<file path="src/rtl/operand_bypass_mux_pkg.sv">
// Shared definitions for the ID/EX operand-select stage: default widths,
// the hard-wired zero register and the hazard FSM state encodings.
package operand_bypass_mux_pkg;

    localparam int DATA_W_DEF  = 32;
    localparam int REG_AW_DEF  = 5;
    localparam int NUM_FWD_DEF = 2;
    localparam int CNT_W_DEF   = 16;

    // $zero: reads as 0 and is never a forwarding target
    localparam logic [4:0] ZERO_REG = 5'd0;

    // Hazard FSM encodings
    localparam logic [0:0] ST_IDLE = 1'b0;
    localparam logic [0:0] ST_HAZ  = 1'b1;

    // Width of a stage index; at least one bit even with a single stage
    function automatic int idx_w(input int n);
        return (n > 1) ? $clog2(n) : 1;
    endfunction

endpackage

</file>
<file path="src/rtl/operand_bypass_mux_fwd_match_prio.sv">
// Forwarding-match priority encoder: finds the youngest in-flight writer
// whose destination equals the source register ($zero never matches).
module fwd_match_prio
    import operand_bypass_mux_pkg::*;
#(
    parameter  int NUM_FWD = NUM_FWD_DEF,
    parameter  int REG_AW  = REG_AW_DEF,
    localparam int IDX_W   = idx_w(NUM_FWD)
) (
    input  logic [REG_AW-1:0]         rs_addr,
    input  logic [NUM_FWD-1:0]        fwd_wen,
    input  logic [NUM_FWD*REG_AW-1:0] fwd_addr,
    output logic                      hit,
    output logic [NUM_FWD-1:0]        winner_oh,
    output logic [IDX_W-1:0]          winner_idx
);

    // Scan oldest to youngest so the lowest matching index is written last and wins
    always_comb begin
        // NOTE: every output gets a default before the loop so no path leaves it unassigned (no latch).
        hit        = 1'b0;
        winner_oh  = '0;
        winner_idx = '0;
        for (int k = NUM_FWD - 1; k >= 0; k--) begin
            if (fwd_wen[k] &&
                (fwd_addr[k*REG_AW +: REG_AW] == rs_addr) &&
                (rs_addr != REG_AW'(ZERO_REG))) begin
                hit          = 1'b1;
                winner_oh    = '0;
                winner_oh[k] = 1'b1;
                winner_idx   = IDX_W'(k);
            end
        end
    end

endmodule

</file>
<file path="src/rtl/operand_bypass_mux.sv">
// ID->EX operand select stage: chooses register-file or forwarded data,
// stalls on load-use hazards, registers the operand for EX and counts
// hazard stall cycles.
module operand_bypass_mux
    import operand_bypass_mux_pkg::*;
#(
    parameter  int DATA_W  = DATA_W_DEF,
    parameter  int REG_AW  = REG_AW_DEF,
    parameter  int NUM_FWD = NUM_FWD_DEF,
    parameter  int CNT_W   = CNT_W_DEF,
    localparam int SEL_W   = $clog2(NUM_FWD + 1)
) (
    input  logic                      clk,
    input  logic                      rst_n,
    input  logic                      in_valid,
    output logic                      in_ready,
    input  logic [REG_AW-1:0]         rs_addr,
    input  logic [DATA_W-1:0]         rf_data,
    input  logic [NUM_FWD-1:0]        fwd_wen,
    input  logic [NUM_FWD*REG_AW-1:0] fwd_addr,
    input  logic [NUM_FWD*DATA_W-1:0] fwd_data,
    input  logic [NUM_FWD-1:0]        fwd_is_load,
    input  logic                      stall_in,
    input  logic                      flush,
    output logic                      out_valid,
    output logic [DATA_W-1:0]         out_data,
    output logic [SEL_W-1:0]          out_sel,
    output logic                      hazard_stall,
    output logic [CNT_W-1:0]          stall_cnt
);

    localparam int IDX_W = idx_w(NUM_FWD);

    logic                 hit;
    logic [NUM_FWD-1:0]   winner_oh;
    logic [IDX_W-1:0]     winner_idx;
    logic [DATA_W-1:0]    sel_data;
    logic [SEL_W-1:0]     sel_src;
    logic                 sel_is_load;
    logic                 hazard;

    logic                 out_valid_q, out_valid_d;
    logic [DATA_W-1:0]    out_data_q,  out_data_d;
    logic [SEL_W-1:0]     out_sel_q,   out_sel_d;
    logic [0:0]           state_q,     state_d;
    logic [CNT_W-1:0]     stall_cnt_q, stall_cnt_d;

    fwd_match_prio #(
        .NUM_FWD (NUM_FWD),
        .REG_AW  (REG_AW)
    ) u_match (
        .rs_addr    (rs_addr),
        .fwd_wen    (fwd_wen),
        .fwd_addr   (fwd_addr),
        .hit        (hit),
        .winner_oh  (winner_oh),
        .winner_idx (winner_idx)
    );

    // Operand mux: $zero forces 0, else winning stage, else register file
    always_comb begin
        sel_data    = rf_data;
        sel_src     = '0;
        sel_is_load = 1'b0;
        if (rs_addr == REG_AW'(ZERO_REG)) begin
            sel_data = '0;
        end else if (hit) begin
            sel_src = SEL_W'(winner_idx) + SEL_W'(1);
            for (int k = 0; k < NUM_FWD; k++) begin
                if (winner_oh[k]) begin
                    sel_data    = fwd_data[k*DATA_W +: DATA_W];
                    sel_is_load = fwd_is_load[k];
                end
            end
        end
    end

    // A winning load still in flight blocks acceptance
    assign hazard       = in_valid & sel_is_load;
    assign hazard_stall = hazard;
    assign in_ready     = in_valid & ~hazard & ~stall_in & ~flush;

    // Output register next state: flush > stall_in > accept > bubble
    always_comb begin
        out_valid_d = 1'b0;
        out_data_d  = out_data_q;
        out_sel_d   = out_sel_q;
        if (flush) begin
            out_valid_d = 1'b0;
        end else if (stall_in) begin
            out_valid_d = out_valid_q;
        end else if (in_ready) begin
            out_valid_d = 1'b1;
            out_data_d  = sel_data;
            out_sel_d   = sel_src;
        end
    end

    // Hazard FSM next state; tracks stall episodes, does not gate the datapath
    always_comb begin
        state_d = state_q;
        case (state_q)
            ST_IDLE: if (hazard && !flush) state_d = ST_HAZ;
            ST_HAZ:  if (!hazard || flush) state_d = ST_IDLE;
            default: state_d = ST_IDLE;
        endcase
    end

    // Saturating hazard-cycle counter next state
    always_comb begin
        stall_cnt_d = stall_cnt_q;
        if (hazard && (stall_cnt_q != {CNT_W{1'b1}})) begin
            stall_cnt_d = stall_cnt_q + CNT_W'(1);
        end
    end

    // State registers, cleared immediately by reset
    always_ff @(posedge clk or negedge rst_n) begin
        // NOTE: sequential state uses non-blocking assignments so all flops update together at the edge.
        if (!rst_n) begin
            out_valid_q <= 1'b0;
            out_data_q  <= '0;
            out_sel_q   <= '0;
            state_q     <= ST_IDLE;
            stall_cnt_q <= '0;
        end else begin
            out_valid_q <= out_valid_d;
            out_data_q  <= out_data_d;
            out_sel_q   <= out_sel_d;
            state_q     <= state_d;
            stall_cnt_q <= stall_cnt_d;
        end
    end

    assign out_valid = out_valid_q;
    assign out_data  = out_data_q;
    assign out_sel   = out_sel_q;
    assign stall_cnt = stall_cnt_q;

endmodule
</file>
<file path="config.mk">
export PLATFORM = asap7
export DESIGN_NAME = operand_bypass_mux
export DESIGN_NICKNAME = d
export VERILOG_FILES = /design/src/rtl/operand_bypass_mux_pkg.sv /design/src/rtl/operand_bypass_mux_fwd_match_prio.sv /design/src/rtl/operand_bypass_mux.sv
export SDC_FILE = /design/constraint.sdc
export NUM_CORES = 1
export LEC_CHECK = 0
export BUFFER_PORTS_ARGS = -buffer_cell BUFx3_ASAP7_75t_R
export CAP_MARGIN = 20
export CORE_UTILIZATION = 45
export CORNER = TC
export CTS_BUF_LIST = BUFx16f_ASAP7_75t_R
export DETAILED_ROUTE_END_ITERATION = 12
export PLACE_DENSITY_LB_ADDON = 0.12
export SYNTH_ARGS = -nofsm -noshare
export SYNTH_HDL_FRONTEND = slang
export SYNTH_HIERARCHICAL = 1
export SYNTH_MINIMUM_KEEP_SIZE = 0
export SYNTH_SLANG_ARGS = --single-unit
</file>
<file path="constraint.sdc">
# times in ps, capacitances in fF
create_clock -name clk -period 498 [get_ports clk]
set_input_delay 49.8 -clock clk [delete_from_list [all_inputs] [get_ports clk]]
set_output_delay 49.8 -clock clk [all_outputs]
set_load 2 [all_outputs]
</file>
# [Word-level counts from Yosys, hierarchy flattened]
# Cells that the tools add are included.
[op_classes] add_sub_neg=2 n_eq_ne=4 n_mux=18 bitwise_logic=7 reduce_logical=8
[ops] operator="$mux 32" n=4
[ops] operator="$add 16x1->16 const B" n=1
[ops] operator="$ne 16x16->1 const B" n=1
[ops] operator="$eq 5x5->1" n=2
[ops] operator="$mux 1" n=10
[ops] operator="$mux 2" n=4
[ops] operator="$logic_and 1x1->1" n=5
[ops] operator="$logic_not 5->1" n=1
[ops] operator="$reduce_bool 5->1" n=1
[ops] operator="$and 1x1->1" n=4
[ops] operator="$not 1->1" n=3
[ops] operator="$reduce_and 3->1" n=1
[ops] operator="$add 1x1->2 const B" n=1
[ops] operator="$ne 2x1->1 const B" n=1
[totals] reg_bits=51 inputBits=120 out_inout_bits=53 word_cells=43

# [Longest topological paths before layout]
# Gate-level depths: netlist (run 1).
[depth] word_depth=17 depth_mapped=11 ltp_nobuf=10

# [Hierarchy]
# Netlist (run 1), hierarchy kept.
[modules_own_cells] module="operand_bypass_mux" n_inst=1 cells_per_inst=383 area_each_um2=46.350 seq_area_each_um2=19.333
[modules_own_cells] module="fwd_match_prio" n_inst=1 cells_per_inst=21 area_each_um2=2.770 seq_area_each_um2=0.000

# [Worst setup path after synthesis (run 1)]
# No wires, ideal clock.
[synth_path] path_type="input to register" from="input port rs_addr[4]" to="register stall_cnt_q[5] (netlist: stall_cnt[5])" setup_ps=27.9 arrival_time_ps=364.0 required_ps=470.1 slack_ps=106.0 path_stages=11 n_path_buf=2 path_cell_list="OR5x1 > AND3x2 > NAND2x2 > AND3x4 > BUFx2 > AND2x2 > AO21x1 > AND4x2 > BUFx6f > AND5x1 > XNOR2x1"
[synth_between] elab_chain_len=10 word_cells_on_any_way=18 classes_between="eq/ne (2); mux (8); bitwise (1); reduce/logical (7)"
[synth_rtl] element="from (decl)" line_no="operand_bypass_mux.sv:17" rtl="input logic [REG_AW-1:0] rs_addr,"
[synth_rtl] element="$eq 5x5->1" line_no="operand_bypass_mux_fwd_match_prio.sv:26" rtl="(fwd_addr[k*REG_AW +: REG_AW] == rs_addr) &&"
[synth_rtl] element="$logic_and 1x1->1" line_no="operand_bypass_mux_fwd_match_prio.sv:25" rtl="if (fwd_wen[k] &&"
[synth_rtl] element="$logic_and 1x1->1" line_no="operand_bypass_mux_fwd_match_prio.sv:26"
[synth_rtl] element="$mux 2" line_no="operand_bypass_mux_fwd_match_prio.sv:25"
[synth_rtl] element="$mux 2 (*)" line_no="operand_bypass_mux_fwd_match_prio.sv:25"
[synth_rtl] element="named net winner_oh[1]" line_no="operand_bypass_mux.sv:35" rtl="logic [NUM_FWD-1:0] winner_oh;"
[synth_rtl] element="$mux 1 (*)" line_no="operand_bypass_mux.sv:70" rtl="if (winner_oh[k]) begin"
[synth_rtl] element="$mux 1 (*)" line_no="operand_bypass_mux.sv:67" rtl="end else if (hit) begin"
[synth_rtl] element="$mux 1 (*)" line_no="operand_bypass_mux.sv:65" rtl="if (rs_addr == REG_AW'(ZERO_REG)) begin"
[synth_rtl] element="$and 1x1->1 (*)" line_no="operand_bypass_mux.sv:79" rtl="assign hazard = in_valid & sel_is_load;"
[synth_rtl] element="$logic_and 1x1->1 (*)" line_no="operand_bypass_mux.sv:112" rtl="if (hazard && (stall_cnt_q != {CNT_W{1'b1}})) begin"
[synth_rtl] element="to (signal assigned)" line_no="operand_bypass_mux.sv:131" rtl="stall_cnt_q <= stall_cnt_d;"
[synth_rtl] element="to (decl)" line_no="operand_bypass_mux.sv:46" rtl="logic [CNT_W-1:0] stall_cnt_q, stall_cnt_d;"
# The timed path passes the listed nets; every way through them passes the cells marked *.
# A chain may end at the register's enable or synchronous reset.

# [Worst setup path in the final report (run 1)]
[layout_path] from="input port rs_addr[4]" to="output port in_ready"
[layout_between] elab_chain_len=13 word_cells_on_any_way=21 classes_between="eq/ne (2); mux (8); bitwise (5); reduce/logical (6)"
[layout_rtl] element="$eq 5x5->1" line_no="operand_bypass_mux_fwd_match_prio.sv:26"
[layout_rtl] element="$logic_and 1x1->1" line_no="operand_bypass_mux_fwd_match_prio.sv:25"
[layout_rtl] element="$logic_and 1x1->1" line_no="operand_bypass_mux_fwd_match_prio.sv:26"
[layout_rtl] element="$mux 2" line_no="operand_bypass_mux_fwd_match_prio.sv:25"
[layout_rtl] element="$mux 1 / $mux 2 (equally long branches)" line_no="operand_bypass_mux.sv:70, operand_bypass_mux_fwd_match_prio.sv:25"
[layout_rtl] element="$mux 1" line_no="operand_bypass_mux.sv:70"
[layout_rtl] element="$mux 1" line_no="operand_bypass_mux.sv:67"
[layout_rtl] element="$mux 1 (*)" line_no="operand_bypass_mux.sv:65"
[layout_rtl] element="$and 1x1->1 (*)" line_no="operand_bypass_mux.sv:79"
[layout_rtl] element="$not 1->1 (*)" line_no="operand_bypass_mux.sv:81" rtl="assign in_ready = in_valid & ~hazard & ~stall_in & ~flush;"
[layout_rtl] element="$and 1x1->1 (*) (3 in series)" line_no="operand_bypass_mux.sv:81"
[layout_rtl] element="to (decl)" line_no="operand_bypass_mux.sv:16" rtl="output logic in_ready,"
# Every way passes the cells marked *; elsewhere a longest branch is shown, timed or not.

==> impl_metrics.csv, run 1 <==
group,metric,value,unit
global_route,overflow,0,
timing,slew_viol_final,0,
timing,hold_violations,0,
timing,final.setup.worst_slack,106,ps
power_and_ir_drop,irDropWorstVdd,0.00240,V
global_route,grt_pass1_vias,4254,
cells_and_area,area_delta_synth_final,40.3,%
route,postRouteAntennaNets,0,
clock_tree,clock_latency,41,ps
cells_and_area,final_cell_area,68.9,um2
worst_setup_path,endpoint_kind,"output pin",
route,wl_m3,544,um
place,dp_hpwl,926,um
cells_and_area,antenna_cells,0,
clock_tree,cts_tree,"built",
clock_tree,numCtsBuffers,5,
route,first_pass_iters,4,
clock_tree,cts_sinks,51,
worst_setup_path,start_kind,"input pin",
timing,timing.setup.tns,0,ps
timing,slew_headroom,39.7,%
worst_setup_path,critical_path.startpoint,"rs_addr[4]",
logic_synthesis,synth_top_area_share,39.4,%
worst_setup_path,r2r-start,"stall_cnt[2]$_DFFE_PN0P_",
hold_path,hold_class,"in -> async",
logic_synthesis,synth_area_leaders,"DFFASRHQNx1 39%, INVx1 11%, AO32x1 7.8%",
floorplanning,core_area,106,um2
floorplanning,die_x,12.4,um
worst_setup_path,crit_type,"in -> out",
route,routed_wirelength,1.20,mm
route,viasPerCell,6.11,
logic_synthesis,syn_inst,404,
logic_synthesis,yosysSeqAreaShare,39.4,%
cells_and_area,drive_above_1_share,44.9,%
timing,finalSetupViolations,0,
floorplanning,die_h,12.4,um
clock_tree,cts_setup_buffers,0,
route,vias,4219,
logic_synthesis,async_flop_share,100,%
logic_synthesis,netlist_area,49.1,um2
power_and_ir_drop,p_int,239,uW
worst_setup_path,crit_fanout,19,
power_and_ir_drop,switching_share,27.6,%
power_and_ir_drop,finalPower,330,uW
timing,tightest_slew,193,ps
power_and_ir_drop,combPwrFrac,28.9,%
power_and_ir_drop,p_switching,91.2,uW
logic_synthesis,yosys-top-cells-count,"122 x INVx1, 51 x DFFASRHQNx1, 34 x NAND2x1, 33 x AO32x1",
logic_synthesis,synth_cell_types,30,
clock_tree,path_clk_slew,12,ps
route,wl_m2,414,um
run,cap_violations,0,
worst_setup_path,crit_required,448,ps
place,dp_slack,85.3,ps
clock_tree,hold_buffers,0,
power_and_ir_drop,p_clk_share,35.3,%
timing,post-route-period-util,78.7,%
global_route,grt_pass1_wl,1.90,mm
cells_and_area,finalNetCount,734,
route,wl_m4,156,um
timing,min_period,392,ps
logic_synthesis,yosys.area.top_type,"DFFASRHQNx1",
place,io_buffers,172,
place,globalplace.congestion,0.525,
floorplanning,die-area,155,um2
logic_synthesis,yosysMostFrequentCell,"INVx1",
power_and_ir_drop,power_density,4790,mW/mm2
timing,fin_skew,2.20,ps
route,wl_per_cell,1.74,um
clock_tree,cts_max_path_buffers,2,
logic_synthesis,synthFlopType,"DFFASRHQNx1",
route,drc,0,
logic_synthesis,avgSynthCellArea,0.122,um2
global_route,grt_max_degree,66,
route,drtIter0Drc,113,
run_status,run_status,"finished clean",
clock_tree,cts_root_buf,"BUFx16f",
clock_tree,cts_resized,0,
worst_setup_path,cp.arrival,342,ps
cells_and_area,final_util,64.8,%
floorplanning,num_io_pins,173,
logic_synthesis,yosys_warnings,33,
timing,rsz0062_at_grt,"false",
place,place_area,67.1,um2
cells_and_area,n_fill_cell,643,
clock_tree,h-tree-depth,2,
timing,fmax,2550,MHz
floorplanning,initial_core_util,46.2,%
floorplanning,num_rows,38,
power_and_ir_drop,leakage,58.8,nW
global_route,track_usage,9.53,%
power_and_ir_drop,p_seq_share,35.8,%
logic_synthesis,ys_seq_elements,51,
[critical path, stage by stage]
cell	delay, ps
BUFx3	18
OR5x1	51
AND3x2	25
NAND2x2	13
AND3x4	29
AND2x2	20
AO21x1	28
AO31x2	51
INVx1	26
BUFx3	27
[final cells by class]
class / instances / area (um2) / area share (%)
clock inverter: 3 / 0.160 / 0.233
tap: 76 / 2.22 / 3.22
sequential: 51 / 19.3 / 28.1
multi-input combinational: 208 / 22.7 / 33.0
timing repair buffer: 174 / 15.2 / 22.1
inverter: 123 / 5.39 / 7.83
clock buffer: 5 / 1.60 / 2.33
tie: 51 / 2.23 / 3.24
[registers in the layout, indices dropped and copies added, names as in the netlist]
| signal | cells |
|---|---|
| out_data | 32 |
| stall_cnt | 16 |
| out_sel | 2 |
| out_valid | 1 |
[through the flow]
stage / instances / hold slack [ps]
final: 691 / 28.9
after global routing: 691 / 31.8
after CTS: 691 / 31.9
after detailed placement: 683 / 64.0
after global placement: 683 / 62.8
after floorplan: 454 / 28.6
[per-layer routing]
layer  vias up  global-route usage (%)  share of wire [%]
M7           -                       0                  0
M6           0                       0                  0
M5           0                    3.95                7.2
M4          94                    4.16                 13
M3         303                    18.9                 45
M2        2159                    20.0                 34
M1        1663                       -                  -
[logic make-up (layout without fill, tap and decap cells)]
logic type	count (synthesis)	count (layout)	share of synthesized area [%]
buf+inv	144	305	14.2
other cells	1	51	0.0890
flops	51	51	39.4
simple gates	108	108	20.7
xor+xnor	21	21	7.01
compound gates	79	79	18.6
[placed cells by master (no fill, tap or decap)]
cell type / count
AND4x2: 1
XNOR2x1: 5
AND3x2: 1
TIEHIx1: 51
BUFx3: 174
OR3x1: 5
OA21x2: 4
AO32x1: 33
AO21x1: 5
NOR2x1: 6
AO31x2: 1
OR2x2: 32
NAND2x1: 34
INVx1: 123
NOR3x1: 1
AND2x2: 5
AND3x4: 1
AND5x1: 4
OR4x1: 4
INVx2: 3
NAND2x2: 1
AOI21x1: 4
OR5x1: 5
XNOR2x2: 16
AND4x1: 3
DFFASRHQNx1: 51
OA211x2: 32
AND3x1: 4
BUFx16f: 5
NAND3x1: 1
[path summary, 6_finish.rpt]
kind	slack, ps	end	cells past startpoint
min reg2reg	64	stall_cnt[11]$_DFFE_PN0P_	1
max reg2reg	202	stall_cnt[5]$_DFFE_PN0P_	5
min	29	stall_cnt[2]$_DFFE_PN0P_	1
max in group asynchronous	424	out_data[14]$_DFFE_PN0P_	1
max	106	in_ready	10
min in group clk	33	out_valid$_DFFE_PN0P_	2
[power by group through the flow]
| stage | combinational (mW) | sequential (mW) | clock (mW) |
|---|---|---|---|
| floorplan | 0.0454 | 0.120 | 0 |
| global placement | 0.0951 | 0.120 | 0 |
| detailed placement | 0.0959 | 0.120 | 0 |
| CTS | 0.0962 | 0.118 | 0.118 |
| global route | 0.101 | 0.119 | 0.121 |
| finish | 0.0955 | 0.118 | 0.117 |
(Power assumes the default switching activity.)
==> run 2, diff against run 1 <==
==> constraint.sdc (replaced) <==
# times in ps, capacitances in fF
create_clock -name clk -period 340 [get_ports clk]
set_input_delay 34 -clock clk [delete_from_list [all_inputs] [get_ports clk]]
set_output_delay 34 -clock clk [all_outputs]
set_load 2 [all_outputs]
==> run 2 against run 1 <==
Against the previous run: first-iteration DRC count is 30% higher; clock skew hardly changed; critical path depth is 1 higher; count of clock-buffer cells in the layout stayed put; setup slack worse by 97 ps; clock power is 46% higher.
==> impl_metrics.csv, run 2 (synthesized netlist as in run 1, its figures left out) <==
group,metric,value,unit
timing,hold_violations,0,
timing,fmax,3020,MHz
timing,slew_viol_final,0,
floorplanning,die_x,12.4,um
place,dp_hpwl,977,um
clock_tree,h-tree-depth,2,
route,drc,0,
timing,final.setup.worst_slack,8.94,ps
clock_tree,path_clk_slew,12,ps
place,io_buffers,172,
place,dp_slack,-14.8,ps
timing,finalSetupViolations,0,
clock_tree,cts_tree,"built",
power_and_ir_drop,irDropWorstVdd,0.00318,V
timing,slew_headroom,50.0,%
route,wl_m2,391,um
clock_tree,cts_setup_buffers,0,
route,drtIter0Drc,147,
floorplanning,core_area,106,um2
cells_and_area,area_delta_synth_final,47.4,%
cells_and_area,largest_reg_flops,32,
cells_and_area,most-common-layout-cells,"192 x BUFx3, 121 x INVx1, 51 x DFFASRHQNx1, 51 x TIEHIx1, 34 x NAND2x1",
route,first_pass_iters,3,
timing,tightest_slew,160,ps
clock_tree,cts_root_buf,"BUFx16f",
global_route,track_usage,9.54,%
global_route,grt_pass1_wl,1.93,mm
route,routed_wirelength,1.20,mm
run,cap_violations,0,
cells_and_area,final_cells,718,
power_and_ir_drop,power_density,6740,mW/mm2
floorplanning,die-area,155,um2
timing,timing.setup.tns,0,ps
timing,min_period,331,ps
cells_and_area,antenna_cells,0,
route,wl_per_cell,1.67,um
clock_tree,cts_max_path_buffers,2,
timing,rsz0062_at_grt,"true",
worst_setup_path,rr_worst_depth,6,
clock_tree,hold_buffers,0,
worst_setup_path,crit_type,"in -> out",
route,postRouteAntennaNets,0,
place,globalplace.congestion,0.526,
cells_and_area,finalNetCount,761,
worst_setup_path,r2r-start,"stall_cnt[3]$_DFFE_PN0P_",
cells_and_area,drive_above_1_share,48.1,%
hold_path,hold_class,"in -> async",
cells_and_area,n_fill_cell,613,
worst_setup_path,crit_fanout,5,
timing,post-route-period-util,97.4,%
global_route,grt_pass1_vias,4324,
global_route,grt_max_degree,52,
power_and_ir_drop,leakage,65.9,nW
route,wl_m3,573,um
worst_setup_path,cp.arrival,297,ps
worst_setup_path,reg2reg_slack,46,ps
timing,fin_skew,2.15,ps
floorplanning,die_h,12.4,um
worst_setup_path,endpoint_kind,"output pin",
cells_and_area,final_common_cell,"BUFx3",
clock_tree,cts_sinks,51,
clock_tree,numCtsBuffers,5,
worst_setup_path,r2r-end,"stall_cnt[6]$_DFFE_PN0P_",
route,vias,4295,
worst_setup_path,crit_required,306,ps
global_route,overflow,0,
floorplanning,num_rows,38,
route,viasPerCell,5.98,
floorplanning,initial_core_util,46.2,%
clock_tree,cts_resized,0,
run_status,run_status,"finished clean",
route,wl_m4,148,um
clock_tree,clock_latency,41,ps
place,post-place-cells,710,
worst_setup_path,start_kind,"input pin",
floorplanning,num_io_pins,173,
run 2: layout make-up:
cell class | instances | area, um2 | share of cell area (%)
clock inverters | 3 | 0.190 | 0.262
flip-flops and latches | 51 | 19.3 | 26.7
repair buffers | 201 | 18.1 | 25.0
well taps | 76 | 2.22 | 3.06
inverters | 123 | 5.41 | 7.47
multi-input cells | 208 | 23.3 | 32.2
clock buffers | 5 | 1.60 | 2.22
tie cells | 51 | 2.23 | 3.08
run 2: power by group:
group	internal, mW	switching (mW)
clock network	0.104	0.0671
registers	0.167	0.00566
logic	0.0819	0.0615
run 2: how the worst max path moves through the flow:
stage | from | endpoint | slack (ps) | depth (start not counted)
detailed placement | rs_addr[3] | stall_cnt[10]$_DFFE_PN0P_ | -15 | 10
CTS | rs_addr[3] | in_ready | 4 | 11
global route | rs_addr[3] | in_ready | -1 | 11
finish | rs_addr[3] | in_ready | 9 | 11
floorplan | rs_addr[0] | stall_cnt[5]$_DFFE_PN0P_ | -5 | 11
global placement | rs_addr[3] | stall_cnt[10]$_DFFE_PN0P_ | -11 | 10
run 2: routing by layer:
metal  vias to the layer above  share of wire [%]  global-route usage, %
M3                         271                 48                   19.1
M4                          96                 12                   4.29
M2                        2210                 33                   19.7
M5                           0                7.2                   3.89
M6                           0                  0                      0
M1                        1718                  -                      -
M7                           -                  0                      0
run 2: critical path, stage by stage:
cell	delay (ps)
BUFx3	18
OR5x1	50
AND3x2	23
NAND2x2	14
AND3x4	31
INVx1	13
AO21x2	30
BUFx6f	21
AO31x2	29
INVx2	12
BUFx3	20
run 2: metrics by stage:
stage                     power, mW  hold WS [ps]  utilization [%]  cell area, um2
after floorplan               0.242          12.8                -            51.8
after global placement        0.318          61.9             66.2            70.5
after detailed placement      0.320          61.9             66.2            70.5
after global routing          0.504          16.8             68.1            72.4
final                         0.488          13.7             68.1            72.4
after CTS                     0.492          18.1             67.9            72.2
==> run 3, diff against run 2 <==
--- a/config.mk
+++ b/config.mk
@@ -5,6 +5,7 @@
 export SDC_FILE = /design/constraint.sdc
 export NUM_CORES = 1
 export LEC_CHECK = 0
+export ABC_AREA = 1
 export BUFFER_PORTS_ARGS = -buffer_cell BUFx3_ASAP7_75t_R
 export CAP_MARGIN = 20
 export CORE_UTILIZATION = 45
==> run 3 against run 2 <==
Against the previous run: flip-flop and latch count stayed put; register-to-register slack better by 5 ps; die area grew 26%; cell count rose by 22%; cell area increased by 22%; synthesized area rose by 32%; synthesized cell count is 34% higher; first-iteration DRC count down 57%; largest power group unchanged; highest routed layer unchanged.
==> impl_metrics.csv, run 3 <==
group,metric,value,unit
clock_tree,hold_buffers,0,
cells_and_area,final_util,62.3,%
logic_synthesis,syn_inst,541,
hold_path,hold_class,"in -> async",
floorplanning,initial_core_util,45.7,%
route,route.top_layer_used,"M5",
cells_and_area,final_cell_area,88.4,um2
timing,rsz0062_at_grt,"false",
route,first_pass_iters,3,
worst_setup_path,crit_fanout,10,
clock_tree,cts_sinks,51,
logic_synthesis,synthFlopType,"DFFASRHQNx1",
logic_synthesis,ys_seq_elements,51,
cells_and_area,multiInputGateArea,38.0,um2
floorplanning,num_io_pins,173,
timing,slew_viol_final,0,
cells_and_area,final_common_cell,"BUFx3",
logic_synthesis,yosys-top-cells-count,"100 x INVx1, 92 x NAND2x1, 77 x OAI21x1, 51 x DFFASRHQNx1, 49 x NOR2x1",
run_status,run_status,"finished clean",
logic_synthesis,avgSynthCellArea,0.120,um2
timing,hold_violations,0,
global_route,grt_pass1_wl,2.24,mm
cells_and_area,finalNetCount,905,
clock_tree,path_clk_slew,11,ps
worst_setup_path,critical_path.startpoint,"rs_addr[1]",
logic_synthesis,yosys_warnings,33,
cells_and_area,final-seq-area,19.3,um2
route,routed_wirelength,1.34,mm
power_and_ir_drop,finalPower,515,uW
clock_tree,h-tree-depth,2,
worst_setup_path,endpoint_kind,"output pin",
logic_synthesis,async_flop_share,100,%
floorplanning,core_area,142,um2
clock_tree,cts_max_path_buffers,2,
route,vias,4887,
cells_and_area,n_fill_cell,868,
logic_synthesis,yosys.area.top_type,"DFFASRHQNx1",
global_route,overflow,0,
route,viasPerCell,5.60,
timing,slew_headroom,47.3,%
global_route,grt_max_degree,52,
timing,finalSetupViolations,0,
run,cap_violations,0,
power_and_ir_drop,power_density,5820,mW/mm2
worst_setup_path,r2r-start,"stall_cnt[0]$_DFFE_PN0P_",
worst_setup_path,cp.arrival,292,ps
place,dp_hpwl,1.18,mm
cells_and_area,antenna_cells,0,
worst_setup_path,crit_required,306,ps
route,drc,0,
logic_synthesis,synth_area_leaders,"DFFASRHQNx1 30%, OAI21x1 14%, NAND2x1 12%",
cells_and_area,drive_above_1_share,39.0,%
route,postRouteAntennaNets,0,
logic_synthesis,synth_top_area_share,29.9,%
timing,post-route-period-util,95.9,%
logic_synthesis,synth_cell_types,33,
route,wl_m4,123,um
place,io_buffers,172,
route,wl_per_cell,1.53,um
logic_synthesis,yosysSeqAreaShare,29.9,%
timing,min_period,326,ps
clock_tree,cts_tree,"built",
worst_setup_path,crit_type,"in -> out",
clock_tree,clock_latency,41,ps
logic_synthesis,netlist_area,64.8,um2
floorplanning,die-area,196,um2
cells_and_area,most-common-layout-cells,"197 x BUFx3, 100 x INVx1, 91 x NAND2x1",
power_and_ir_drop,irDropWorstVdd,0.00273,V
global_route,track_usage,8.70,%
logic_synthesis,yosysMostFrequentCell,"INVx1",
timing,fin_skew,2.30,ps
clock_tree,cts_root_buf,"BUFx16f",
floorplanning,die_h,14.0,um
global_route,grt_pass1_vias,5068,
floorplanning,num_rows,44,
route,wl_m2,453,um
power_and_ir_drop,leakage,78.5,nW
cells_and_area,largest_reg_flops,32,
worst_setup_path,start_kind,"input pin",
clock_tree,numCtsBuffers,5,
place,globalplace.congestion,0.554,
timing,fmax,3070,MHz
place,place_area,85.8,um2
floorplanning,die_x,14.0,um
route,drtIter0Drc,63,
timing,tightest_slew,168,ps
route,wl_m3,657,um
cells_and_area,area_delta_synth_final,36.4,%
## run 3: cell types whose count changed after synthesis, sizes merged, moves of 14 or more
cell and delta:
AND2 +31, OA211 -32, OR2 -32, OAI21 +77, NOR2 +52, AO21 +26
AO32 -33, INV -19, NAND2 +72, XNOR2 -14
## run 3: kinds of logic after synthesis
| logic type | after synthesis | synth area share, % |
|---|---|---|
| and+or+nand+nor | 220 | 33.4 |
| buffers and inverters | 131 | 11.6 |
| AOI/OAI and AO/OA | 118 | 20.0 |
| DFF | 51 | 29.9 |
| xor gates and xnor gates | 20 | 5.04 |
| other | 1 | 0.0675 |
## run 3: cell type report
cell class                      count  share of cell area, %
Clock buffer                        5                   1.81
Clock inverter                      2                  0.181
Inverter                          104                   5.31
Multi-Input combinational cell    358                   42.9
Sequential cell                    51                   21.9
Tap cell                           88                   2.90
Tie cell                           51                   2.52
Timing Repair Buffer              214                   22.4
## run 3: worst max-delay path, stage by stage
cell	delay, ps
BUFx3	20
NOR2x1	20
AND3x4	33
NOR2x2	14
NAND2x2	16
NOR2x2	21
AOI21x1	16
INVx1	15
NAND2x2	16
NOR2x2	16
NOR2x2	23
BUFx12f	25
BUFx3	20
## run 3: where the power goes
group	internal, mW	total, mW	switching [mW]
Sequential	0.155	0.172	0.0168
Combinational	0.0897	0.172	0.0820
Clock	0.104	0.171	0.0662
## run 3: what timing repair did
action,in CTS,in global routing
endpoints found under the setup margin,1,1
pin swaps,0,1
cloned,0,0
resized for setup,1,0
setup buffers,0,8
## run 3: stage by stage
| stage | instances | worst slack, ps | hold slack (ps) | setup TNS (ps) |
|---|---|---|---|---|
| after floorplan | 591 | -12.0 | 12.8 | -457 |
| after global placement | 858 | 0.836 | 56.4 | 0 |
| after detailed placement | 858 | -6.20 | 56.9 | -99.8 |
| after CTS | 865 | 3.25 | 15.2 | 0 |
| after global routing | 873 | 0.254 | 15.3 | 0 |
| final | 873 | 13.8 | 11.3 | 0 |
## run 3: final timing paths
check                                                 end  slack (ps)  depth (start not counted)
worst max-delay path                             in_ready          14                         13
worst min-delay path              out_data[9]$_DFFE_PN0P_          11                          1
worst max register to register   stall_cnt[0]$_DFFE_PN0P_          51                          7
worst min register to register    out_data[4]$_DFFE_PN0P_          56                          1
max in group asynchronous       stall_cnt[12]$_DFFE_PN0P_         286                          1
min in group clk                    out_valid$_DFFE_PN0P_          18                          3
## run 3: layer usage
metal	track usage [%]	up-vias
M3	17.9	253
M1	-	2063
M2	17.1	2468
M4	3.48	103
M7	0	-
M6	0	0
M5	3.99	0
